This run uses the ASAP7 PDK with modified .lib files. The gates' delay, capacitance and power values were changed, so the results differ from those of the original ASAP7. The other PDK files (.lef, .gds, wire RC) are unchanged.

## src/rtl/iic_pkg.sv

```systemverilog
// Shared definitions for the iic block family: transaction FSM states,
// byte-step indices and the filler byte clocked out while reading.
package iic_pkg;

  typedef enum logic [2:0] {
    IDLE,
    BYTE_REQ,
    BYTE_WAIT,
    STOP_REQ,
    STOP_WAIT,
    DONE
  } txn_state_t;

  typedef logic [2:0] step_t;

  localparam step_t STEP_DEV_W = 3'd0;
  localparam step_t STEP_REG   = 3'd1;
  localparam step_t STEP_WDATA = 3'd2;
  localparam step_t STEP_DEV_R = 3'd3;
  localparam step_t STEP_RDATA = 3'd4;

  localparam logic [7:0] RD_FILLER = 8'hFF;

  typedef struct packed {
    logic       rw;
    logic [6:0] dev;
    logic [7:0] reg_addr;
    logic [7:0] wdata;
  } txn_req_t;

  // A read skips the write-data step and restarts with the read address.
  function automatic step_t step_after(step_t s, logic rw);
    return (rw && s == STEP_REG) ? STEP_DEV_R : step_t'(s + 3'd1);
  endfunction

endpackage

```

## src/rtl/iic_txn_seq_if.sv

```systemverilog
// Request/response handshake plus the iic_core command/status bus.
interface iic_txn_seq_if;
  logic       req_valid;
  logic       req_ready;
  logic       req_rw;
  logic [6:0] req_dev;
  logic [7:0] req_reg;
  logic [7:0] req_wdata;
  logic       resp_valid;
  logic [7:0] resp_rdata;
  logic       resp_err;
  logic       core_start;
  logic       core_stop;
  logic       core_rw;
  logic [7:0] core_din;
  logic       core_busy;
  logic       core_sending;
  logic [7:0] core_dout;

  // Client side: issues requests and hosts the iic_core.
  modport master (
    output req_valid, req_rw, req_dev, req_reg, req_wdata,
    output core_busy, core_sending, core_dout,
    input  req_ready, resp_valid, resp_rdata, resp_err,
    input  core_start, core_stop, core_rw, core_din
  );

  // Sequencer side.
  modport slave (
    input  req_valid, req_rw, req_dev, req_reg, req_wdata,
    input  core_busy, core_sending, core_dout,
    output req_ready, resp_valid, resp_rdata, resp_err,
    output core_start, core_stop, core_rw, core_din
  );
endinterface

```

## src/rtl/iic_txn_byte_sel.sv

```systemverilog
// Maps a byte step plus the captured request to the byte the core sends,
// its direction, and whether a STOP (and end of transaction) follows it.
module iic_txn_byte_sel
  import iic_pkg::*;
(
  input  step_t      step,
  input  txn_req_t   req,
  output logic [7:0] din,
  output logic       rw,
  output logic       stop_after,
  output logic       last
);

  always_comb begin
    din        = 8'h00;
    rw         = 1'b0;
    stop_after = 1'b0;
    last       = 1'b0;
    case (step)
      STEP_DEV_W: din = {req.dev, 1'b0};
      STEP_REG: begin
        din        = req.reg_addr;
        stop_after = req.rw;
      end
      STEP_WDATA: begin
        din        = req.wdata;
        stop_after = 1'b1;
        last       = 1'b1;
      end
      STEP_DEV_R: din = {req.dev, 1'b1};
      STEP_RDATA: begin
        din        = RD_FILLER;
        rw         = 1'b1;
        stop_after = 1'b1;
        last       = 1'b1;
      end
      default: ;
    endcase
  end

endmodule

```

## src/rtl/iic_txn_seq.sv

```systemverilog
// Register read/write transaction sequencer driving an iic_core byte engine,
// with a per-handshake timeout that aborts via a single STOP.
module iic_txn_seq
  import iic_pkg::*;
#(
  parameter int TIMEOUT_CYCLES = 100000
) (
  input  logic          clock,
  input  logic          reset,
  iic_txn_seq_if.slave  bus
);

  localparam int WCW = $clog2(TIMEOUT_CYCLES + 1);
  localparam logic [WCW-1:0] WAIT_LAST = WCW'(TIMEOUT_CYCLES - 1);

  txn_state_t     state;
  step_t          step;
  step_t          sel_step;
  logic [WCW-1:0] wait_cnt;
  txn_req_t       cap;
  txn_req_t       sel_req;

  logic [7:0] sel_din;
  logic       sel_rw, sel_stop, sel_last;
  logic       byte_stop_q, byte_last_q, final_stop, aborting;
  logic       req_ready_q, resp_valid_q, resp_err_q;
  logic [7:0] resp_rdata_q;
  logic       core_start_q, core_stop_q, core_rw_q;
  logic [7:0] core_din_q;
  logic       accept, timeout;

  assign accept  = bus.req_valid && req_ready_q;
  assign timeout = (wait_cnt == WAIT_LAST);

  // Selector looks at the step about to be entered so the byte registers
  // load on the same edge that raises core_start.
  always_comb begin
    sel_req  = cap;
    sel_step = step;
    if (state == IDLE) begin
      sel_req.rw       = bus.req_rw;
      sel_req.dev      = bus.req_dev;
      sel_req.reg_addr = bus.req_reg;
      sel_req.wdata    = bus.req_wdata;
      sel_step         = STEP_DEV_W;
    end else if (state == BYTE_WAIT) begin
      sel_step = step_after(step, cap.rw);
    end
  end

  iic_txn_byte_sel u_byte_sel (
    .step       (sel_step),
    .req        (sel_req),
    .din        (sel_din),
    .rw         (sel_rw),
    .stop_after (sel_stop),
    .last       (sel_last)
  );

  always_ff @(posedge clock or posedge reset) begin
    if (reset) begin
      state        <= IDLE;
      step         <= STEP_DEV_W;
      wait_cnt     <= '0;
      cap          <= '0;
      byte_stop_q  <= 1'b0;
      byte_last_q  <= 1'b0;
      final_stop   <= 1'b0;
      aborting     <= 1'b0;
      req_ready_q  <= 1'b0;
      resp_valid_q <= 1'b0;
      resp_err_q   <= 1'b0;
      resp_rdata_q <= 8'h00;
      core_start_q <= 1'b0;
      core_stop_q  <= 1'b0;
      core_rw_q    <= 1'b0;
      core_din_q   <= 8'h00;
    end else begin
      wait_cnt     <= wait_cnt + 1'b1;
      resp_valid_q <= 1'b0;
      case (state)
        IDLE: begin
          wait_cnt    <= '0;
          req_ready_q <= 1'b1;
          if (accept) begin
            cap          <= sel_req;
            step         <= STEP_DEV_W;
            resp_err_q   <= 1'b0;
            aborting     <= 1'b0;
            req_ready_q  <= 1'b0;
            core_start_q <= 1'b1;
            core_din_q   <= sel_din;
            core_rw_q    <= sel_rw;
            byte_stop_q  <= sel_stop;
            byte_last_q  <= sel_last;
            state        <= BYTE_REQ;
          end
        end
        BYTE_REQ: begin
          if (bus.core_busy && bus.core_sending) begin
            core_start_q <= 1'b0;
            wait_cnt     <= '0;
            state        <= BYTE_WAIT;
          end else if (timeout) begin
            core_start_q <= 1'b0;
            core_stop_q  <= 1'b1;
            resp_err_q   <= 1'b1;
            aborting     <= 1'b1;
            wait_cnt     <= '0;
            state        <= STOP_REQ;
          end
        end
        BYTE_WAIT: begin
          if (!bus.core_busy) begin
            if (core_rw_q) resp_rdata_q <= bus.core_dout;
            wait_cnt <= '0;
            if (byte_stop_q) begin
              step        <= step_after(step, cap.rw);
              final_stop  <= byte_last_q;
              core_stop_q <= 1'b1;
              state       <= STOP_REQ;
            end else begin
              step         <= sel_step;
              core_start_q <= 1'b1;
              core_din_q   <= sel_din;
              core_rw_q    <= sel_rw;
              byte_stop_q  <= sel_stop;
              byte_last_q  <= sel_last;
              state        <= BYTE_REQ;
            end
          end else if (timeout) begin
            core_stop_q <= 1'b1;
            resp_err_q  <= 1'b1;
            aborting    <= 1'b1;
            wait_cnt    <= '0;
            state       <= STOP_REQ;
          end
        end
        STOP_REQ: begin
          if (!bus.core_sending) begin
            core_stop_q <= 1'b0;
            wait_cnt    <= '0;
            state       <= STOP_WAIT;
          end else if (timeout) begin
            wait_cnt <= '0;
            if (aborting) begin
              core_stop_q  <= 1'b0;
              resp_valid_q <= 1'b1;
              state        <= DONE;
            end else begin
              // Give the STOP one more timeout window before giving up.
              resp_err_q <= 1'b1;
              aborting   <= 1'b1;
              state      <= STOP_REQ;
            end
          end
        end
        STOP_WAIT: begin
          wait_cnt <= '0;
          if (final_stop || aborting) begin
            resp_valid_q <= 1'b1;
            state        <= DONE;
          end else begin
            core_start_q <= 1'b1;
            core_din_q   <= sel_din;
            core_rw_q    <= sel_rw;
            byte_stop_q  <= sel_stop;
            byte_last_q  <= sel_last;
            state        <= BYTE_REQ;
          end
        end
        DONE: begin
          wait_cnt    <= '0;
          req_ready_q <= 1'b1;
          state       <= IDLE;
        end
        default: state <= IDLE;
      endcase
    end
  end

  assign bus.req_ready  = req_ready_q;
  assign bus.resp_valid = resp_valid_q;
  assign bus.resp_rdata = resp_rdata_q;
  assign bus.resp_err   = resp_err_q;
  assign bus.core_start = core_start_q;
  assign bus.core_stop  = core_stop_q;
  assign bus.core_rw    = core_rw_q;
  assign bus.core_din   = core_din_q;

endmodule

```

## src/flat_wrapper.sv

```systemverilog
// flat-port wrapper written by rule: the top's interface ports become plain ports
module iic_txn_seq_flat import iic_pkg::*;
#(
  parameter int TIMEOUT_CYCLES = 100000
)
  (clock, reset, bus_req_valid, bus_req_rw, bus_req_dev, bus_req_reg, bus_req_wdata, bus_core_busy, bus_core_sending, bus_core_dout, bus_req_ready, bus_resp_valid, bus_resp_rdata, bus_resp_err, bus_core_start, bus_core_stop, bus_core_rw, bus_core_din);
  iic_txn_seq_if bus_i ();
  input  logic clock;
  input  logic reset;
  input wire logic [$bits(bus_i.req_valid)-1:0] bus_req_valid;
  input wire logic [$bits(bus_i.req_rw)-1:0] bus_req_rw;
  input wire logic [$bits(bus_i.req_dev)-1:0] bus_req_dev;
  input wire logic [$bits(bus_i.req_reg)-1:0] bus_req_reg;
  input wire logic [$bits(bus_i.req_wdata)-1:0] bus_req_wdata;
  input wire logic [$bits(bus_i.core_busy)-1:0] bus_core_busy;
  input wire logic [$bits(bus_i.core_sending)-1:0] bus_core_sending;
  input wire logic [$bits(bus_i.core_dout)-1:0] bus_core_dout;
  output wire logic [$bits(bus_i.req_ready)-1:0] bus_req_ready;
  output wire logic [$bits(bus_i.resp_valid)-1:0] bus_resp_valid;
  output wire logic [$bits(bus_i.resp_rdata)-1:0] bus_resp_rdata;
  output wire logic [$bits(bus_i.resp_err)-1:0] bus_resp_err;
  output wire logic [$bits(bus_i.core_start)-1:0] bus_core_start;
  output wire logic [$bits(bus_i.core_stop)-1:0] bus_core_stop;
  output wire logic [$bits(bus_i.core_rw)-1:0] bus_core_rw;
  output wire logic [$bits(bus_i.core_din)-1:0] bus_core_din;
  assign bus_i.req_valid = bus_req_valid;
  assign bus_i.req_rw = bus_req_rw;
  assign bus_i.req_dev = bus_req_dev;
  assign bus_i.req_reg = bus_req_reg;
  assign bus_i.req_wdata = bus_req_wdata;
  assign bus_i.core_busy = bus_core_busy;
  assign bus_i.core_sending = bus_core_sending;
  assign bus_i.core_dout = bus_core_dout;
  assign bus_req_ready = bus_i.req_ready;
  assign bus_resp_valid = bus_i.resp_valid;
  assign bus_resp_rdata = bus_i.resp_rdata;
  assign bus_resp_err = bus_i.resp_err;
  assign bus_core_start = bus_i.core_start;
  assign bus_core_stop = bus_i.core_stop;
  assign bus_core_rw = bus_i.core_rw;
  assign bus_core_din = bus_i.core_din;
  iic_txn_seq #(.TIMEOUT_CYCLES(TIMEOUT_CYCLES)) u_core (.clock(clock), .reset(reset), .bus(bus_i));
endmodule
```

## config.mk

```make
export PLATFORM = asap7
export DESIGN_NAME = iic_txn_seq_flat
export DESIGN_NICKNAME = d
export VERILOG_FILES = /design/src/rtl/iic_pkg.sv /design/src/rtl/iic_txn_seq_if.sv /design/src/rtl/iic_txn_byte_sel.sv /design/src/rtl/iic_txn_seq.sv /design/src/flat_wrapper.sv
export SDC_FILE = /design/constraint.sdc
export NUM_CORES = 1
export LEC_CHECK = 0
export BUFFER_PORTS_ARGS = -buffer_cell BUFx4_ASAP7_75t_R
export CORE_MARGIN = 1
export CORE_UTILIZATION = 59
export CORNER = TC
export DETAILED_ROUTE_END_ITERATION = 8
export HOLD_SLACK_MARGIN = 15.0
export PLACE_DENSITY = 0.82
export SLEW_MARGIN = 15
export SYNTH_ARGS = -nofsm -noshare
export SYNTH_HDL_FRONTEND = slang
export SYNTH_HIERARCHICAL = 1
export SYNTH_MINIMUM_KEEP_SIZE = 0
export SYNTH_SLANG_ARGS = --single-unit
export TC_NLDM_LIB_FILES = /design/modified/asap7sc7p5t_AO_RVT_TT_nldm_211120.lib /design/modified/asap7sc7p5t_INVBUF_RVT_TT_nldm_220122.lib /design/modified/asap7sc7p5t_OA_RVT_TT_nldm_211120.lib /design/modified/asap7sc7p5t_SIMPLE_RVT_TT_nldm_211120.lib /design/modified/asap7sc7p5t_SEQ_RVT_TT_nldm_220123.lib
```

## constraint.sdc

```tcl
# times in ps, capacitances in fF
create_clock -name clock -period 690 [get_ports clock]
set_input_delay 34.5 -clock clock [delete_from_list [all_inputs] [get_ports clock]]
set_output_delay 34.5 -clock clock [all_outputs]
set_load 2 [all_outputs]
```

## asap7_excerpts/config.mk

```make
# Excerpt of asap7/config.mk
# The design's config.mk overrides what is set with ?=.
export DONT_USE_CELLS          = *x1p*_ASAP7* *xp*_ASAP7*
export DONT_USE_CELLS          += SDF* ICG*
export IO_PLACER_H             ?= M4
export IO_PLACER_V             ?= M5
export PLACE_DENSITY ?= 0.60
export MIN_ROUTING_LAYER       ?= M2
export MIN_CLK_ROUTING_LAYER   ?= M4
export MAX_ROUTING_LAYER       ?= M7
```

## asap7_excerpts/tech.lef

```lef
# Excerpt of asap7/lef/asap7_tech_1x_201209.lef
LAYER M1
  TYPE ROUTING ;
  DIRECTION VERTICAL ;
  PITCH 0.036 ;
  WIDTH 0.018 ;
END M1
LAYER M2
  TYPE ROUTING ;
  DIRECTION HORIZONTAL ;
  WIDTH 0.018 ;
  PITCH 0.045 0.036 ;
END M2
LAYER M3
  TYPE ROUTING ;
  DIRECTION VERTICAL ;
  PITCH 0.036 ;
  WIDTH 0.018 ;
END M3
LAYER M4
  TYPE ROUTING ;
  DIRECTION HORIZONTAL ;
  PITCH 0.048 ;
  WIDTH 0.024 ;
END M4
LAYER M5
  TYPE ROUTING ;
  DIRECTION VERTICAL ;
  PITCH 0.048 ;
  WIDTH 0.024 ;
END M5
LAYER M6
  TYPE ROUTING ;
  DIRECTION HORIZONTAL ;
  PITCH 0.064 ;
  WIDTH 0.032 ;
END M6
LAYER M7
  TYPE ROUTING ;
  DIRECTION VERTICAL ;
  PITCH 0.064 ;
  WIDTH 0.032 ;
  TYPE ROUTING ;
  DIRECTION VERTICAL ;
END M7
# Excerpt of asap7/lef/asap7sc7p5t_28_R_1x_220121a.lef
SITE asap7sc7p5t
  CLASS CORE ;
  SIZE 0.054 BY 0.270 ;
END asap7sc7p5t
```

## asap7_excerpts/setRC.tcl

```tcl
# Excerpt of asap7/setRC.tcl
# kohm/um and fF/um, for estimates until the routed wires are extracted.
set_layer_rc -layer M2 -resistance 4.62311E-02 -capacitance 1.84542E-01
set_layer_rc -layer M3 -resistance 3.63251E-02 -capacitance 1.53955E-01
set_layer_rc -layer M4 -resistance 2.03083E-02 -capacitance 1.89434E-01
set_layer_rc -layer M5 -resistance 1.93005E-02 -capacitance 1.71593E-01
set_layer_rc -layer M6 -resistance 1.18619E-02 -capacitance 1.76146E-01
set_layer_rc -layer M7 -resistance 1.25311E-02 -capacitance 1.47030E-01
set_wire_rc -signal -resistance 3.23151E-02 -capacitance 1.73323E-01
set_wire_rc -clock -resistance 5.13971E-02 -capacitance 1.44549E-01
```

## asap7_excerpts/modified/cells.lib

```liberty
/* modified .lib (not the original values) */
/* Excerpt of the modified library that the flow read. Cells: for some kinds of gate, the type with
   the most total area after synthesis of run 1. It also covers part of the worst setup path after
   synthesis of run 1. Some of that path's arcs have their delay table, with only the index points
   near the path's slews and loads. Of an arc's conditions, only those that set its delay on the
   path are kept. Further tables are examples, with their first few index points only. All files
   have the units and conditions of the first. Other cells, attributes and tables are omitted. */
/* /design/modified/asap7sc7p5t_AO_RVT_TT_nldm_211120.lib (modified) */
library (asap7sc7p5t_AO_RVT_TT_nldm_211120) {
  delay_model : table_lookup;
  capacitive_load_unit (1,ff);
  leakage_power_unit : "1pW";
  time_unit : "1ps";
  voltage_unit : "1V";
  nom_voltage : 0.7;
  lu_table_template (delay_template_7x7_x1) {
    variable_1 : input_net_transition;
    variable_2 : total_output_net_capacitance;
  }
  power_lut_template (power_template_7x7_x1) {
    variable_1 : input_transition_time;
    variable_2 : total_output_net_capacitance;
  }
  cell (AO21x1_ASAP7_75t_R) {
    area : 0.08748;
    leakage_power () {
      value : 112.84;
    }
    pin (Y) {
      direction : output;
      function : "(A1 * A2) + (B)";
      max_capacitance : 46.08;
      internal_power () {
        related_pin : "B";
        when : "(!A1 * !A2)";
        rise_power (power_template_7x7_x1) {
          index_1 ("5, 10");
          index_2 ("0.72, 1.44, 2.88");
          values ( \
            "0.125329, 0.130356, 0.134472", \
            "0.120171, 0.124914, 0.129181" \
          );
        }
      }
    }
    pin (A1) {
      direction : input;
      capacitance : 0.561585;
    }
    pin (A2) {
      direction : input;
      capacitance : 0.57572;
    }
    pin (B) {
      direction : input;
      capacitance : 0.576444;
    }
  }
  cell (AO21x2_ASAP7_75t_R) {
    area : 0.10206;
    pin (Y) {
      direction : output;
      function : "(A1 * A2) + (B)";
      max_capacitance : 92.16;
      timing () {
        related_pin : "B";
        timing_sense : positive_unate;
        timing_type : combinational;
        when : "(!A1 * A2)";
        cell_fall (delay_template_7x7_x1) {
          index_1 ("5, 10, 20");
          index_2 ("1.44, 2.88");
          values ( \
            "32.2194, 36.6443", \
            "33.8195, 38.2427", \
            "37.0705, 41.5243" \
          );
        }
      }
    }
    pin (A1) {
      direction : input;
      capacitance : 0.561902;
    }
    pin (A2) {
      direction : input;
      capacitance : 0.577518;
    }
    pin (B) {
      direction : input;
      capacitance : 0.57817;
    }
  }
}
/* /design/modified/asap7sc7p5t_INVBUF_RVT_TT_nldm_220122.lib (modified) */
library (asap7sc7p5t_INVBUF_RVT_TT_nldm_211120) {
  lu_table_template (delay_template_7x7_x1) {
    variable_1 : input_net_transition;
    variable_2 : total_output_net_capacitance;
  }
  cell (BUFx2_ASAP7_75t_R) {
    area : 0.0729;
    leakage_power () {
      value : 76.3986;
    }
    pin (Y) {
      direction : output;
      function : "A";
      max_capacitance : 92.16;
      timing () {
        related_pin : "A";
        timing_sense : positive_unate;
        timing_type : combinational;
        cell_rise (delay_template_7x7_x1) {
          index_1 ("40, 80, 160, 320");
          index_2 ("2.88, 5.76, 11.52, 23.04");
          values ( \
            "34.144, 40.8352, 53.5446, 78.6447", \
            "42.3368, 49.0765, 61.8542, 87.0136", \
            "53.3168, 60.1668, 72.9749, 98.161", \
            "67.4374, 74.7984, 87.6751, 112.653" \
          );
        }
      }
    }
    pin (A) {
      direction : input;
      capacitance : 0.646478;
    }
  }
  cell (INVx1_ASAP7_75t_R) {
    area : 0.04374;
    leakage_power () {
      value : 31.7185;
    }
    pin (Y) {
      direction : output;
      function : "!A";
      max_capacitance : 46.08;
      timing () {
        related_pin : "A";
        timing_sense : negative_unate;
        timing_type : combinational;
        cell_rise (delay_template_7x7_x1) {
          index_1 ("20, 40, 80");
          index_2 ("2.88, 5.76");
          values ( \
            "37.673, 57.7744", \
            "50.2603, 71.1322", \
            "68.9584, 96.6889" \
          );
        }
      }
    }
    pin (A) {
      direction : input;
      capacitance : 0.644725;
    }
  }
}
/* /design/modified/asap7sc7p5t_OA_RVT_TT_nldm_211120.lib (modified) */
library (asap7sc7p5t_OA_RVT_TT_nldm_211120) {
  lu_table_template (delay_template_7x7_x1) {
    variable_1 : input_net_transition;
    variable_2 : total_output_net_capacitance;
  }
  cell (OA21x2_ASAP7_75t_R) {
    area : 0.10206;
    leakage_power () {
      value : 78.2417;
    }
    pin (Y) {
      direction : output;
      function : "(A1 * B) + (A2 * B)";
      max_capacitance : 92.16;
      timing () {
        related_pin : "A1";
        timing_sense : positive_unate;
        timing_type : combinational;
        cell_fall (delay_template_7x7_x1) {
          index_1 ("10, 20");
          index_2 ("1.44, 2.88");
          values ( \
            "35.1635, 40.031", \
            "38.6966, 43.5583" \
          );
        }
      }
    }
    pin (A1) {
      direction : input;
      capacitance : 0.538043;
    }
    pin (A2) {
      direction : input;
      capacitance : 0.567344;
    }
    pin (B) {
      direction : input;
      capacitance : 0.555474;
    }
  }
}
/* /design/modified/asap7sc7p5t_SIMPLE_RVT_TT_nldm_211120.lib (modified) */
library (asap7sc7p5t_SIMPLE_RVT_TT_nldm_211120) {
  lu_table_template (delay_template_7x7_x1) {
    variable_1 : input_net_transition;
    variable_2 : total_output_net_capacitance;
  }
  power_lut_template (power_template_7x7_x1) {
    variable_1 : input_transition_time;
    variable_2 : total_output_net_capacitance;
  }
  cell (AND2x2_ASAP7_75t_R) {
    area : 0.08748;
    leakage_power () {
      value : 140.799;
    }
    pin (Y) {
      direction : output;
      function : "(A * B)";
      max_capacitance : 92.16;
    }
    pin (A) {
      direction : input;
      capacitance : 0.43016;
    }
    pin (B) {
      direction : input;
      capacitance : 0.468427;
    }
  }
  cell (AND3x1_ASAP7_75t_R) {
    area : 0.08748;
    pin (Y) {
      direction : output;
      function : "(A * B * C)";
      max_capacitance : 46.08;
      timing () {
        related_pin : "C";
        timing_sense : positive_unate;
        timing_type : combinational;
        cell_rise (delay_template_7x7_x1) {
          index_1 ("20, 40");
          index_2 ("0.72, 1.44");
          values ( \
            "44.5212, 50.9038", \
            "49.4835, 56.0227" \
          );
        }
      }
    }
    pin (A) {
      direction : input;
      capacitance : 0.524882;
    }
    pin (B) {
      direction : input;
      capacitance : 0.492183;
    }
    pin (C) {
      direction : input;
      capacitance : 0.491538;
    }
  }
  cell (NAND2x1_ASAP7_75t_R) {
    area : 0.08748;
    leakage_power () {
      value : 73.9008;
    }
    pin (Y) {
      direction : output;
      function : "(!A) + (!B)";
      max_capacitance : 46.08;
      timing () {
        related_pin : "A";
        timing_sense : negative_unate;
        timing_type : combinational;
        cell_rise (delay_template_7x7_x1) {
          index_1 ("5, 10");
          index_2 ("0.72, 1.44, 2.88");
          values ( \
            "12.8676, 16.5432, 23.7123", \
            "14.9947, 18.791, 25.9361" \
          );
        }
      }
    }
    pin (A) {
      direction : input;
      capacitance : 1.18822;
    }
    pin (B) {
      direction : input;
      capacitance : 1.1884;
    }
  }
  cell (NOR2x1_ASAP7_75t_R) {
    area : 0.08748;
    leakage_power () {
      value : 41.0314;
    }
    pin (Y) {
      direction : output;
      function : "(!A * !B)";
      max_capacitance : 46.08;
      internal_power () {
        related_pin : "B";
        rise_power (power_template_7x7_x1) {
          index_1 ("5, 10");
          index_2 ("0.72, 1.44, 2.88");
          values ( \
            "0.287382, 0.293014, 0.297061", \
            "0.278271, 0.286937, 0.289341" \
          );
        }
      }
    }
    pin (A) {
      direction : input;
      capacitance : 0.901224;
    }
    pin (B) {
      direction : input;
      capacitance : 0.915462;
    }
  }
  cell (NOR2x2_ASAP7_75t_R) {
    area : 0.1458;
    pin (Y) {
      direction : output;
      function : "(!A * !B)";
      max_capacitance : 92.16;
      timing () {
        related_pin : "A";
        timing_sense : negative_unate;
        timing_type : combinational;
        cell_fall (delay_template_7x7_x1) {
          index_1 ("40, 80");
          index_2 ("2.88, 5.76, 11.52");
          values ( \
            "36.8093, 47.0296, 63.4897", \
            "49.162, 63.3961, 85.3427" \
          );
        }
      }
    }
    pin (A) {
      direction : input;
      capacitance : 1.73771;
    }
    pin (B) {
      direction : input;
      capacitance : 1.84575;
    }
  }
  cell (OR2x2_ASAP7_75t_R) {
    area : 0.08748;
    leakage_power () {
      value : 133.666;
    }
    pin (Y) {
      direction : output;
      function : "(A) + (B)";
      max_capacitance : 92.16;
      timing () {
        related_pin : "A";
        timing_sense : positive_unate;
        timing_type : combinational;
        cell_rise (delay_template_7x7_x1) {
          index_1 ("5, 10");
          index_2 ("1.44, 2.88, 5.76");
          values ( \
            "25.9792, 30.7164, 39.1905", \
            "28.4564, 33.2159, 41.6939" \
          );
        }
      }
    }
    pin (A) {
      direction : input;
      capacitance : 0.486448;
    }
    pin (B) {
      direction : input;
      capacitance : 0.499933;
    }
  }
  cell (TIEHIx1_ASAP7_75t_R) {
    area : 0.04374;
    leakage_power () {
      value : 0.675161;
    }
    pin (H) {
      direction : output;
      function : "1";
    }
  }
  cell (XOR2x2_ASAP7_75t_R) {
    area : 0.16038;
    leakage_power () {
      value : 153.149;
    }
    pin (Y) {
      direction : output;
      function : "(A * !B) + (!A * B)";
      max_capacitance : 92.16;
      timing () {
        related_pin : "A";
        timing_sense : positive_unate;
        timing_type : combinational;
        when : "!B";
        cell_rise (delay_template_7x7_x1) {
          index_1 ("5, 10, 20");
          index_2 ("1.44, 2.88, 5.76");
          values ( \
            "34.716, 40.6036, 50.6941", \
            "36.534, 42.4176, 52.508", \
            "39.9049, 45.7611, 55.8163" \
          );
        }
      }
    }
    pin (A) {
      direction : input;
      capacitance : 1.03134;
    }
    pin (B) {
      direction : input;
      capacitance : 1.08867;
    }
  }
}
/* /design/modified/asap7sc7p5t_SEQ_RVT_TT_nldm_220123.lib (modified) */
library (asap7sc7p5t_SEQ_RVT_TT_nldm_220123) {
  lu_table_template (delay_template_7x7) {
    variable_1 : input_net_transition;
    variable_2 : total_output_net_capacitance;
  }
  power_lut_template (passive_power_template_7x1) {
    variable_1 : input_transition_time;
  }
  cell (DFFASRHQNx1_ASAP7_75t_R) {
    area : 0.37908;
    leakage_power () {
      value : 199.103;
    }
    pin (QN) {
      direction : output;
      function : "IQN";
      max_capacitance : 46.08;
      timing () {
        related_pin : "CLK";
        timing_sense : non_unate;
        timing_type : rising_edge;
        cell_fall (delay_template_7x7) {
          index_1 ("5, 10");
          index_2 ("2.88, 5.76");
          values ( \
            "78.6428, 94.355", \
            "80.6661, 96.3782" \
          );
        }
      }
    }
    pin (CLK) {
      direction : input;
      capacitance : 0.416609;
      internal_power () {
        when : "(!D * !RESETN * !SETN * !QN)";
        rise_power (passive_power_template_7x1) {
          index_1 ("5, 10, 20");
          values ( \
            "0.291045, 0.287878, 0.282559" \
          );
        }
      }
    }
    pin (D) {
      direction : input;
      capacitance : 0.505511;
    }
    pin (RESETN) {
      direction : input;
      capacitance : 0.665811;
    }
    pin (SETN) {
      direction : input;
      capacitance : 0.971505;
    }
    ff (IQN,IQNN) {
      clear : "!SETN";
      clocked_on : "CLK";
      next_state : "!D";
      preset : "!RESETN";
    }
  }
}
```

Results with the modified .lib:
## Cells and area after synthesis of run 1, for the excerpt's cell types

Cells by type:

| cell type | count | total area (µm²) |
|---|---|---|
| DFFASRHQNx1 | 73 | 27.673 |
| AO21x1 | 82 | 7.173 |
| NOR2x1 | 50 | 4.374 |
| NAND2x1 | 38 | 3.324 |
| OA21x2 | 27 | 2.756 |
| INVx1 | 41 | 1.793 |
| BUFx2 | 23 | 1.677 |
| OR2x2 | 18 | 1.575 |
| AND2x2 | 16 | 1.400 |
| AND3x1 | 14 | 1.225 |
| XOR2x2 | 3 | 0.481 |
| NOR2x2 | 2 | 0.292 |
| AO21x2 | 1 | 0.102 |
| TIEHIx1 | 1 | 0.044 |
| other types (23) | 80 | 9.229 |
| total | 469 | 63.117 |

## Cell delays on the worst setup path before layout of run 1

Ideal clock, no wire load.

| launch | value |
|---|---|
| path type | register -> register |
| launch clock arrival | 0.0 ps |

Arc by arc:

| cell type | arc | edge in and out | slew at the input (ps) | load (fF) | arc delay (ps) |
|---|---|---|---|---|---|
| DFFASRHQNx1 | CLK -> QN | rise -> fall | 0.0 | 5.52 | 91.0 |
| INVx1 | A -> Y | fall -> rise | 64.2 | 3.94 | 70.8 |
| BUFx2 | A -> Y | rise -> rise | 86.4 | 5.85 | 50.2 |
| AND2x2 | A -> Y | rise -> rise | 34.1 | 2.58 | 49.2 |
| AND3x1 | C -> Y | rise -> rise | 29.6 | 0.57 | 45.6 |
| AO21x1 | B -> Y | rise -> rise | 21.2 | 5.57 | 48.8 |
| NOR2x2 | A -> Y | rise -> fall | 66.7 | 4.24 | 51.1 |
| AND2x4 | B -> Y | fall -> fall | 53.9 | 1.12 | 53.0 |
| AO21x2 | B -> Y | fall -> fall | 14.6 | 0.54 | 32.5 |
| OA21x2 | A1 -> Y | fall -> fall | 11.5 | 0.50 | 32.5 |

| end of the path | value |
|---|---|
| data arrival time | 524.8 ps |
| data required time | 680.0 ps |
| slack | 155.2 ps |

Results with the modified .lib:
==> impl_metrics.csv, run 1 <==
group,metric,value,unit
yosys,yosys_warnings,34,
routing,vias_per_cell,6.73,
routing,ant_nets,0,
yosys,syn_avg_cell_area,0.135,sq um
global_route,global_route.overflow_total,0,
routing,total_m4_wirelength_after_detailed_routing,134,um
die,die-area,152,sq um
yosys,largest_family_of_logic_cells_by_synthesized_area,"simple AND/OR/NAND/NOR gates",
yosys,post_synth_fa_ha_maj_area_fraction,0,%
die,row_count,38,
timing,slew_headroom,27.2,%
power_and_ir_drop,post-layout-total-power,0.000753,W
timing,maximum_clock_rate,1670,MHz
yosys,synth-xor-area-share,0.762,%
timing,rsz_0062_raised_after_global_routing,"false",
critical_path,data_required_time_at_the_worst_endpoint,745,ps
timing,finalHoldViolations,0,
clock_network,cts-resized-gates,0,
yosys,sequential_share_of_the_synthesized_area,43.8,%
die,initial_utilization,59.6,%
critical_path,kind_of_critical_path,"reg -> reg",
outcome,outcome,"finished, final reports clean",
yosys,syn-cell-area,63.1,sq um
die,placeableCoreArea,106,sq um
yosys,ys_types,37,
global_route,grt_use_total,10.4,%
layout,fraction_of_layout_instances_using_a_drive_strength_above_1,35.3,%
layout,finished_cell_area,78.7,sq um
global_route,grt_start_max_net_pins,74,
clock_network,cts_num_sinks,73,
layout,finish.net_count,691,
routing,drtPass1Iterations,3,
placement,port-buffer-count,58,
clock_network,ctsLongestPathBuffers,2,
routing,wirelength_m2,458,um
layout,n_antenna_cell,0,
timing,setup_total_negative_slack,0,ps
timing,holdWs,22.3,ps
critical_path,timing.critical_path.from_type,"flop",
critical_path,crit_path_max_incr_delay,136,ps
routing,wl,1250,um
timing,final.setup_skew,7.22,ps
die,dieWidth,12.3,um
die,die_h,12.3,um
placement,placed_cell_area,72.9,sq um
clock_network,clkLatencyLatePin,76,ps
die,io-pin-count,59,
layout,fillerInstances,537,
global_route,first_global_vias,4512,
layout,ff_latch_area,27.7,sq um
power_and_ir_drop,power_density,9570,nW/um^2
critical_path,worst-path-buf-inv,2,
routing,detail_route.wl_per_cell,1.70,um
timing,worst-slew-pin-transition,233,ps
worst_hold_path,hold_path_class,"in -> async",
power_and_ir_drop,vdd_drop_max,4.90,mV
yosys,synth-compound-area-share,22.5,%
routing,first_iter_violations,128,
clock_network,numCtsBuffers,9,
run,max_cap_viol_count,0,
critical_path,cp_data_arrival_time,656,ps
power_and_ir_drop,power.static_leakage,39.0,nW
critical_path,timing.critical_path.to_type,"flop",
clock_network,cts-htree-levels,3,
timing,post-route-min-period,600,ps
routing,num_vias,4941,
yosys,area_share_of_and_or_nand_nor_cells_after_synthesis,26.5,%
critical_path,timing.critical_path.fanout_max,20,
layout,final_core_util,74.4,%
timing,timing.final.setup_violations,0,
critical_path,worst_path_max_delay_cell,"DFFASRHQNx1",
routing,top_signal_layer_used,"M5",
layout,area_growth,24.7,%
global_route,grt_first_pass_wirelength,2070,um
timing,final.period_utilization,87.0,%
clock_network,cts_tree,"done",
critical_path,critical-path-top-delay-family,"compound AO/OA/AOI/OAI gates",
yosys,post_syn_instances,469,
routing,detail_route.drc_violations,0,
clock_network,cts.clk_slew.worst_paths,38,ps
clock_network,cts-root-buf,"BUFx2",
timing,timing_max_transition_violations_final,0,
routing,wl_m3,622,um
layout,multiInputGateArea,31.4,sq um
placement,dp.final_hpwl,835,um
critical_path,crit_chain,"INVx1, AND2x2, OAI21x1, OAI21x1, INVx1, AO21x1, AO21x1, OA21x2",
yosys,synth.ff_latch_count,73,
placement,gp_congestion,0.547,
==> registers in the layout (all words and copies together) (netlist names) <==
signal and flops:
u_core/final_stop 1, u_core/bus.req_ready 1, u_core/state 3, u_core/aborting 1, u_core/bus.core_rw 1, u_core/cap 24, u_core/byte_last_q 1, u_core/bus.core_stop 1
u_core/bus.core_din 8, u_core/bus.core_start 1, u_core/wait_cnt 17, u_core/step 3, u_core/bus.resp_rdata 8, u_core/bus.resp_err 1, u_core/byte_stop_q 1, u_core/bus.resp_valid 1
==> tightest hold or removal path, delay by kind of cell <==
kind | cells | cell delay [ps]
buf+inv | 3 | 119
==> final cells by class <==
cell class / instances / share of cell area (%)
Inverter: 41 / 2.32
Tap cell: 76 / 2.82
Clock inverter: 4 / 0.296
Timing Repair Buffer: 129 / 14.3
Sequential cell: 73 / 35.2
Clock buffer: 11 / 1.13
Multi-Input combinational cell: 327 / 39.9
Tie cell: 73 / 4.06
==> synthesized netlist by cell type <==
cell type	instances	share of area [%]
NAND2x1	38	5.3
OAI21x1	9	1.7
OA211x2	4	0.74
AOI21x1	2	0.37
AND2x4	4	0.92
OR3x1	14	1.9
OA22x2	1	0.23
INVx1	41	2.8
BUFx6f	2	0.46
AOI22x1	1	0.23
AO21x1	82	11
BUFx2	23	2.7
OA21x2	27	4.4
AO221x1	1	0.23
BUFx3	1	0.14
OA31x2	1	0.35
XOR2x2	3	0.76
NOR3x1	1	0.25
NOR2x2	2	0.46
AO32x1	9	1.7
OR4x1	4	0.65
OR2x6	1	0.28
OAI22x1	2	0.46
AO22x2	2	0.46
NOR2x1	50	6.9
DFFASRHQNx1	73	44
OR2x2	18	2.5
TIEHIx1	1	0.069
AND4x1	6	0.97
AO21x2	1	0.16
AND5x1	1	0.18
AND3x1	14	1.9
OR5x1	4	0.74
AND2x2	16	2.2
AO22x1	1	0.21
AND3x2	8	1.3
BUFx4f	1	0.18
==> logic make-up (layout without fill, tap and decap cells) <==
logic type | count (synthesis) | count (layout)
and+or+nand+nor | 181 | 181
buffers and inverters | 68 | 185
AOI/OAI and AO/OA | 143 | 143
DFF | 73 | 73
other | 1 | 73
xor gates and xnor gates | 3 | 3
==> stage by stage <==
stage	std cells	setup slack, ps
2_1_floorplan	541	155
3_3_place_gp	655	133
3_5_place_dp	655	109
4_1_cts	734	102
5_1_grt	734	72.6
6_report	734	89.5
==> power by group <==
group	leakage (nW)	internal [W]	switching, W
clock	0.643	0.0000235	0.0000411
combinational	30.0	0.000244	0.000203
sequential	8.38	0.000196	0.0000446
==> worst paths after layout <==
kind | slack [ps] | startpoint | endpoint | depth (start not counted)
worst max-delay path | 90 | u_core/state[1] | u_core/bus.core_din[2] | 8
worst min-delay path | 22 | reset | u_core/bus.resp_valid | 3
worst max register to register | 90 | u_core/state[1] | u_core/bus.core_din[2] | 8
worst min register to register | 68 | u_core/bus.core_start | u_core/bus.core_start | 1
max in group asynchronous | 597 | reset | u_core/cap[5] | 3
min in group clock | 24 | bus_core_sending | u_core/state[2] | 4
==> placed cells by master, fill, tap and decap left out, types with 4 or more instances in the layout <==
cell type    count
DFFASRHQNx1     73
AND2x4           4
NAND2x1         38
AND4x1           6
BUFx2           73
OA211x2          4
OR4x1            4
OA21x2          27
AND3x2           8
OAI21x1          9
OR2x2           18
AND2x2          16
OR5x1            4
NOR2x1          50
BUFx4           58
TIEHIx1         73
OR3x1           14
AO32x1           9
INVx1           41
AO21x1          82
AND3x1          14
BUFx3            6
==> metal layers <==
metal	vias up	GRT usage, %
M6	0	0
M3	321	20.4
M4	33	3.28
M7	-	0
M5	0	3.31
M1	1884	-
M2	2703	24.0
==> what timing repair did <==
| action | CTS | global route |
|---|---|---|
| hold endpoints to repair | 34 | 0 |
| hold buffers | 64 | 0 |
| setup buffers | 0 | 0 |
Note: power is estimated with default switching activity, not from simulation.
==> run 2: changes to the inputs <==
CORE_UTILIZATION = 53   (was 59)
PLACE_DENSITY = 0.78   (was 0.82)
clock period = 490 ps   (was 690 ps; I/O delays follow)
Results with the modified .lib:
==> run 2 against run 1 <==
Compared with the run above:
- core utilization fell by 5.9 points
- global-route usage fell by 1.2 points
- non-clock buffer count rose by 13
- fmax rose by 26%
- combinational power rose by 45%
- worst setup slack got worse by 76 ps
- sequential power rose by 39%
- first-iteration DRC count rose by 59%
- sequential cell count did not move
- hold slack got worse by 1.2 ps
==> impl_metrics.csv, run 2 (synthesized netlist as in run 1, its figures left out) <==
group,metric,value,unit
outcome,outcome,"finished, final reports clean",
global_route,grt_use_total,9.14,%
critical_path,reg2reg_from,"u_core/wait_cnt[3]",
power_and_ir_drop,switching_power_summed_over_all_nets,0.000408,W
critical_path,timing.critical_path.from,"u_core/wait_cnt[3]",
timing,setup_total_negative_slack,0,ps
clock_network,numCtsBuffers,9,
routing,wl_m3,602,um
timing,post-route-min-period,476,ps
worst_hold_path,worst_hold_path.endpoint,"u_core/cap[23]",
worst_hold_path,hold_path_depth,3,
critical_path,timing.critical_path.from_type,"flop",
critical_path,cp_data_arrival_time,527,ps
layout,finished_cell_area,80.3,sq um
timing,slew_headroom,67.1,%
critical_path,timing.critical_path.to_type,"flop",
timing,finalHoldViolations,0,
timing,holdWs,21.1,ps
power_and_ir_drop,comb_power_share,59.9,%
routing,vias_per_cell,6.45,
placement,gp_congestion,0.564,
clock_network,cts-resized-gates,0,
die,initial_utilization,53.8,%
power_and_ir_drop,power_density,13500,nW/um^2
timing,maximum_clock_rate,2100,MHz
routing,drtPass1Iterations,4,
layout,finish.net_count,704,
power_and_ir_drop,share_seq_of_total_power,30.8,%
layout,registers.top_by_ff_count,"u_core/cap",
global_route,grt_first_pass_wirelength,2030,um
routing,ant_nets,0,
power_and_ir_drop,internal_power,0.000677,W
placement,port-buffer-count,58,
timing,timing_max_transition_violations_final,0,
critical_path,kind_of_critical_path,"reg -> reg",
power_and_ir_drop,swShare,37.6,%
critical_path,timing.reg2reg.worst_path_depth,5,
timing,final.setup_skew,4.68,ps
layout,fillerInstances,602,
clock_network,cts.clk_slew.worst_paths,23,ps
power_and_ir_drop,power.static_leakage,40.3,nW
die,row_count,40,
layout,layout_commonest_cell,"AO21x1",
routing,num_vias,4834,
layout,largest_registers,"u_core/cap: 24 flops, u_core/wait_cnt: 17 flops",
die,die-area,167,sq um
power_and_ir_drop,vdd_drop_max,6.06,mV
layout,area_growth,27.3,%
routing,first_iter_violations,204,
clock_network,cts_tree,"done",
clock_network,cts_num_sinks,73,
routing,detail_route.wl_per_cell,1.63,um
routing,wirelength_m2,465,um
placement,dp.final_hpwl,848,um
placement,placed_cell_area,73.7,sq um
critical_path,timing.critical_path.fanout_max,7,
clock_network,cts-htree-levels,3,
clock_network,cts-root-buf,"BUFx4",
layout,largest_register_ff_count,24,
routing,detail_route.drc_violations,0,
power_and_ir_drop,clkPwrFrac,9.4,%
die,placeableCoreArea,117,sq um
layout,n_antenna_cell,0,
critical_path,rr_endpoint,"u_core/wait_cnt[15]",
routing,total_m4_wirelength_after_detailed_routing,124,um
worst_hold_path,hold_start,"bus_req_rw",
global_route,global_route.overflow_total,0,
global_route,first_global_vias,4559,
timing,rsz_0062_raised_after_global_routing,"false",
global_route,grt_start_max_net_pins,54,
clock_network,clkLatencyLatePin,71,ps
critical_path,data_required_time_at_the_worst_endpoint,541,ps
clock_network,ctsLongestPathBuffers,2,
layout,ff_latch_area,27.7,sq um
die,die_h,12.9,um
layout,multiInputGateArea,31.4,sq um
layout,layout.cells.non_filler,750,
placement,place_inst,666,
timing,final.period_utilization,97.2,%
routing,top_signal_layer_used,"M5",
run,max_cap_viol_count,0,
layout,fraction_of_layout_instances_using_a_drive_strength_above_1,36.7,%
worst_hold_path,hold_path_class,"in -> reg",
layout,layout_common_cells,"AO21x1 (81), DFFASRHQNx1 (73), TIEHIx1 (73)",
routing,wl,1220,um
die,dieWidth,12.9,um
timing,worst-slew-pin-transition,105,ps
timing,timing.final.setup_violations,0,
critical_path,rrSetupSlack,14,ps
die,io-pin-count,59,
## run 2: cell types whose count changed in the layout (fill, tap and decap cells not counted), sizes merged
cell	change
BUF	+12
## run 2: worst max-delay path by stage
| stage | endpoint | slack (ps) | cells past startpoint |
|---|---|---|---|
| 4_1_cts | u_core/wait_cnt[15] | 17 | 5 |
| 5_1_grt | u_core/wait_cnt[15] | 4 | 5 |
| 3_5_place_dp | u_core/wait_cnt[15] | 17 | 5 |
| 6_report | u_core/wait_cnt[15] | 14 | 5 |
| 3_3_place_gp | u_core/wait_cnt[15] | 26 | 5 |
| 2_1_floorplan | u_core/byte_stop_q | 8 | 9 |
## run 2: final cells by class
class | count | share of cell area, %
tap | 80 | 2.90
timing repair buffer | 142 | 15.6
sequential | 73 | 34.4
multi-input combinational | 327 | 39.1
clock inverter | 4 | 0.309
inverter | 41 | 2.29
tie | 73 | 3.97
clock buffer | 10 | 1.29
## run 2: worst max-delay path, stage by stage (launching register included)
cell	delay (ps)
DFFASRHQNx1	82
OR5x1	99
OR3x1	77
OR5x1	94
XOR2x2	70
AND2x4	34
## run 2: through the flow
stage	total power, W	util, %	worst slack (ps)
2_1_floorplan	0.000874	-	7.57
3_3_place_gp	0.000964	62.9	25.9
3_5_place_dp	0.000973	62.9	17.1
4_1_cts	0.00108	68.0	16.8
5_1_grt	0.00112	68.5	4.31
6_report	0.00108	68.5	13.5
## run 2: what timing repair did
item / 4_1_cts / 5_1_grt
hold buffers: 64 / 4
endpoints found under the hold margin: 34 / 15
setup buffers: 0 / 0
## run 2: power groups by stage
stage	registers (W)	clock network, W	logic (W)
floorplan	0.000337	0	0.000537
global placement	0.000337	0	0.000628
detailed placement	0.000339	0	0.000634
CTS	0.000334	0.000102	0.000646
global route	0.000338	0.000108	0.000677
finish	0.000334	0.000102	0.000649
## run 2: layer usage
metal | global-route usage (%) | up-vias
M7 | 0 | -
M6 | 0 | 0
M5 | 2.66 | 0
M4 | 2.53 | 37
M3 | 18.0 | 278
M2 | 21.8 | 2610
M1 | - | 1909
==> run 3: changes to the inputs <==
ABC_CLOCK_PERIOD_IN_PS = 490   (was not set)
CORE_UTILIZATION = 55   (was 53)
CTS_BUF_LIST = BUFx8_ASAP7_75t_R   (was not set)
PLACE_DENSITY = 0.8   (was 0.78)
Results with the modified .lib:
==> run 3 against run 2 <==
Compared with the run above:
- largest power group unchanged
- worst setup slack gained 22 ps
- non-clock buffer count down 33
- hold slack lost 3.7 ps
==> impl_metrics.csv, run 3 (synthesized netlist as in run 1, its figures left out) <==
group,metric,value,unit
routing,wl,1180,um
layout,largest_registers,"u_core/cap: 24 flops, u_core/wait_cnt: 17 flops",
layout,fraction_of_layout_instances_using_a_drive_strength_above_1,33.5,%
layout,layout_commonest_cell,"AO21x1",
timing,rsz_0062_raised_after_global_routing,"false",
power_and_ir_drop,post-layout-total-power,0.00112,W
global_route,first_global_vias,4392,
layout,registers.top_by_ff_count,"u_core/cap",
critical_path,timing.critical_path.from_type,"flop",
clock_network,hold_buffers,31,
die,row_count,39,
placement,port-buffer-count,58,
timing,timing_max_transition_violations_final,0,
run,max_cap_viol_count,0,
clock_network,cts.clk_slew.worst_paths,17,ps
layout,finish.net_count,671,
timing,final.period_utilization,92.7,%
routing,ant_nets,0,
layout,n_antenna_cell,0,
critical_path,reg2reg_from,"u_core/state[1]",
global_route,grt_use_total,9.14,%
clock_network,cts-htree-levels,3,
timing,timing.final.setup_violations,0,
clock_network,cts-root-buf,"BUFx8",
global_route,grt_start_max_net_pins,51,
outcome,outcome,"finished, final reports clean",
critical_path,kind_of_critical_path,"reg -> reg",
layout,layout_common_cells,"AO21x1 (81), DFFASRHQNx1 (73), TIEHIx1 (73)",
clock_network,cts_num_sinks,73,
routing,first_iter_violations,198,
routing,vias_per_cell,6.57,
clock_network,numCtsBuffers,9,
layout,largest_register_ff_count,24,
clock_network,cts_post_setup_buffers_inserted,0,
routing,total_m4_wirelength_after_detailed_routing,119,um
global_route,grt_first_pass_wirelength,1990,um
placement,dp.final_hpwl,854,um
die,die-area,162,sq um
layout,area_growth,24.4,%
routing,num_vias,4712,
clock_network,cts_tree,"done",
power_and_ir_drop,vdd_drop_max,7.24,mV
timing,worst-slew-pin-transition,246,ps
die,placeableCoreArea,112,sq um
critical_path,rrSetupSlack,36,ps
global_route,global_route.overflow_total,0,
timing,maximum_clock_rate,2200,MHz
clock_network,ctsLongestPathBuffers,2,
worst_hold_path,hold_path_class,"in -> reg",
placement,placed_cell_area,74.1,sq um
clock_network,cts-resized-gates,0,
timing,post-route-min-period,454,ps
critical_path,timing.critical_path.to_type,"flop",
critical_path,timing.critical_path.from,"u_core/state[1]",
power_and_ir_drop,power_density,14300,nW/um^2
clock_network,clkLatencyLatePin,60,ps
die,die_h,12.7,um
routing,detail_route.drc_violations,0,
power_and_ir_drop,power.static_leakage,39.7,nW
layout,finished_cell_area,78.5,sq um
die,dieWidth,12.7,um
routing,wl_m3,578,um
routing,detail_route.wl_per_cell,1.65,um
timing,setup_total_negative_slack,0,ps
die,initial_utilization,56.3,%
critical_path,cp_data_arrival_time,508,ps
placement,gp_congestion,0.601,
critical_path,data_required_time_at_the_worst_endpoint,543,ps
timing,finalHoldViolations,0,
timing,slew_headroom,23.0,%
die,io-pin-count,59,
worst_hold_path,hold_start,"bus_req_wdata[5]",
critical_path,timing.critical_path.fanout_max,9,
timing,final.setup_skew,3.01,ps
routing,drtPass1Iterations,4,
routing,wirelength_m2,452,um
==> run 3: cell count changes in the layout (fill, tap and decap cells not counted) <==
cell    previous run  this run
BUFx5              1         0
INVx3              3         2
BUFx6f             3         1
BUFx4             67        58
BUFx8              0         9
INVx2              2         4
BUFx3             12        16
BUFx2             68        33
INVx4              0         1
INVx1             40        41
==> run 3: path summary, 6_finish.rpt <==
path / end / cells past startpoint
max in group asynchronous: u_core/bus.core_stop / 3
worst max register to register: u_core/bus.core_din[0] / 8
worst max-delay path: u_core/bus.core_din[0] / 8
worst min register to register: u_core/bus.core_start / 1
worst min-delay path: u_core/cap[5] / 3
min in group asynchronous: u_core/cap[4] / 2
==> run 3: area by class of cell <==
| cell class | count | area, sq um |
|---|---|---|
| clock buffer | 9 | 1.57 |
| clock inverter | 7 | 0.423 |
| fill | 585 | 33.5 |
| inverter | 41 | 1.84 |
| multi-input combinational | 327 | 31.4 |
| sequential | 73 | 27.7 |
| tap | 78 | 2.27 |
| tie | 73 | 3.19 |
| timing repair buffer | 109 | 10.1 |
==> run 3: where the power goes <==
part	switching (W)	leakage (nW)	internal, W	total (W)
Clock	0.0000625	1.44	0.0000738	0.000136
Combinational	0.000290	29.9	0.000357	0.000648
Sequential	0.0000581	8.38	0.000279	0.000337
Total	0.000411	39.7	0.000710	0.00112
==> run 3: critical path, stage by stage (launching register included) <==
cell,delay (ps)
DFFASRHQNx1,103
INVx2,33
AND2x2,52
AND3x1,47
AO21x2,40
NOR2x2,44
AND2x4,59
AO21x2,33
OA21x2,33
==> run 3: metal layers <==
| metal | vias to the layer above | track usage [%] | share of wire (%) |
|---|---|---|---|
| M4 | 38 | 2.17 | 10 |
| M1 | 1845 | - | - |
| M2 | 2519 | 22.5 | 38 |
| M6 | 0 | 0 | 0 |
| M5 | 2 | 3.00 | 2.8 |
| M3 | 308 | 17.5 | 49 |
| M7 | - | 0 | 0 |
==> run 3: through the flow <==
| stage | setup slack, ps | instances | hold slack [ps] | utilization (%) |
|---|---|---|---|---|
| 5_1_grt | 15.4 | 717 | 15.6 | 70.1 |
| 4_1_cts | 39.0 | 715 | 16.1 | 69.9 |
| 6_report | 35.7 | 717 | 17.4 | 70.1 |
| 2_1_floorplan | 7.57 | 541 | 35.5 | - |
| 3_5_place_dp | 37.4 | 668 | 64.6 | 66.1 |
| 3_3_place_gp | 43.5 | 668 | 64.1 | 66.1 |
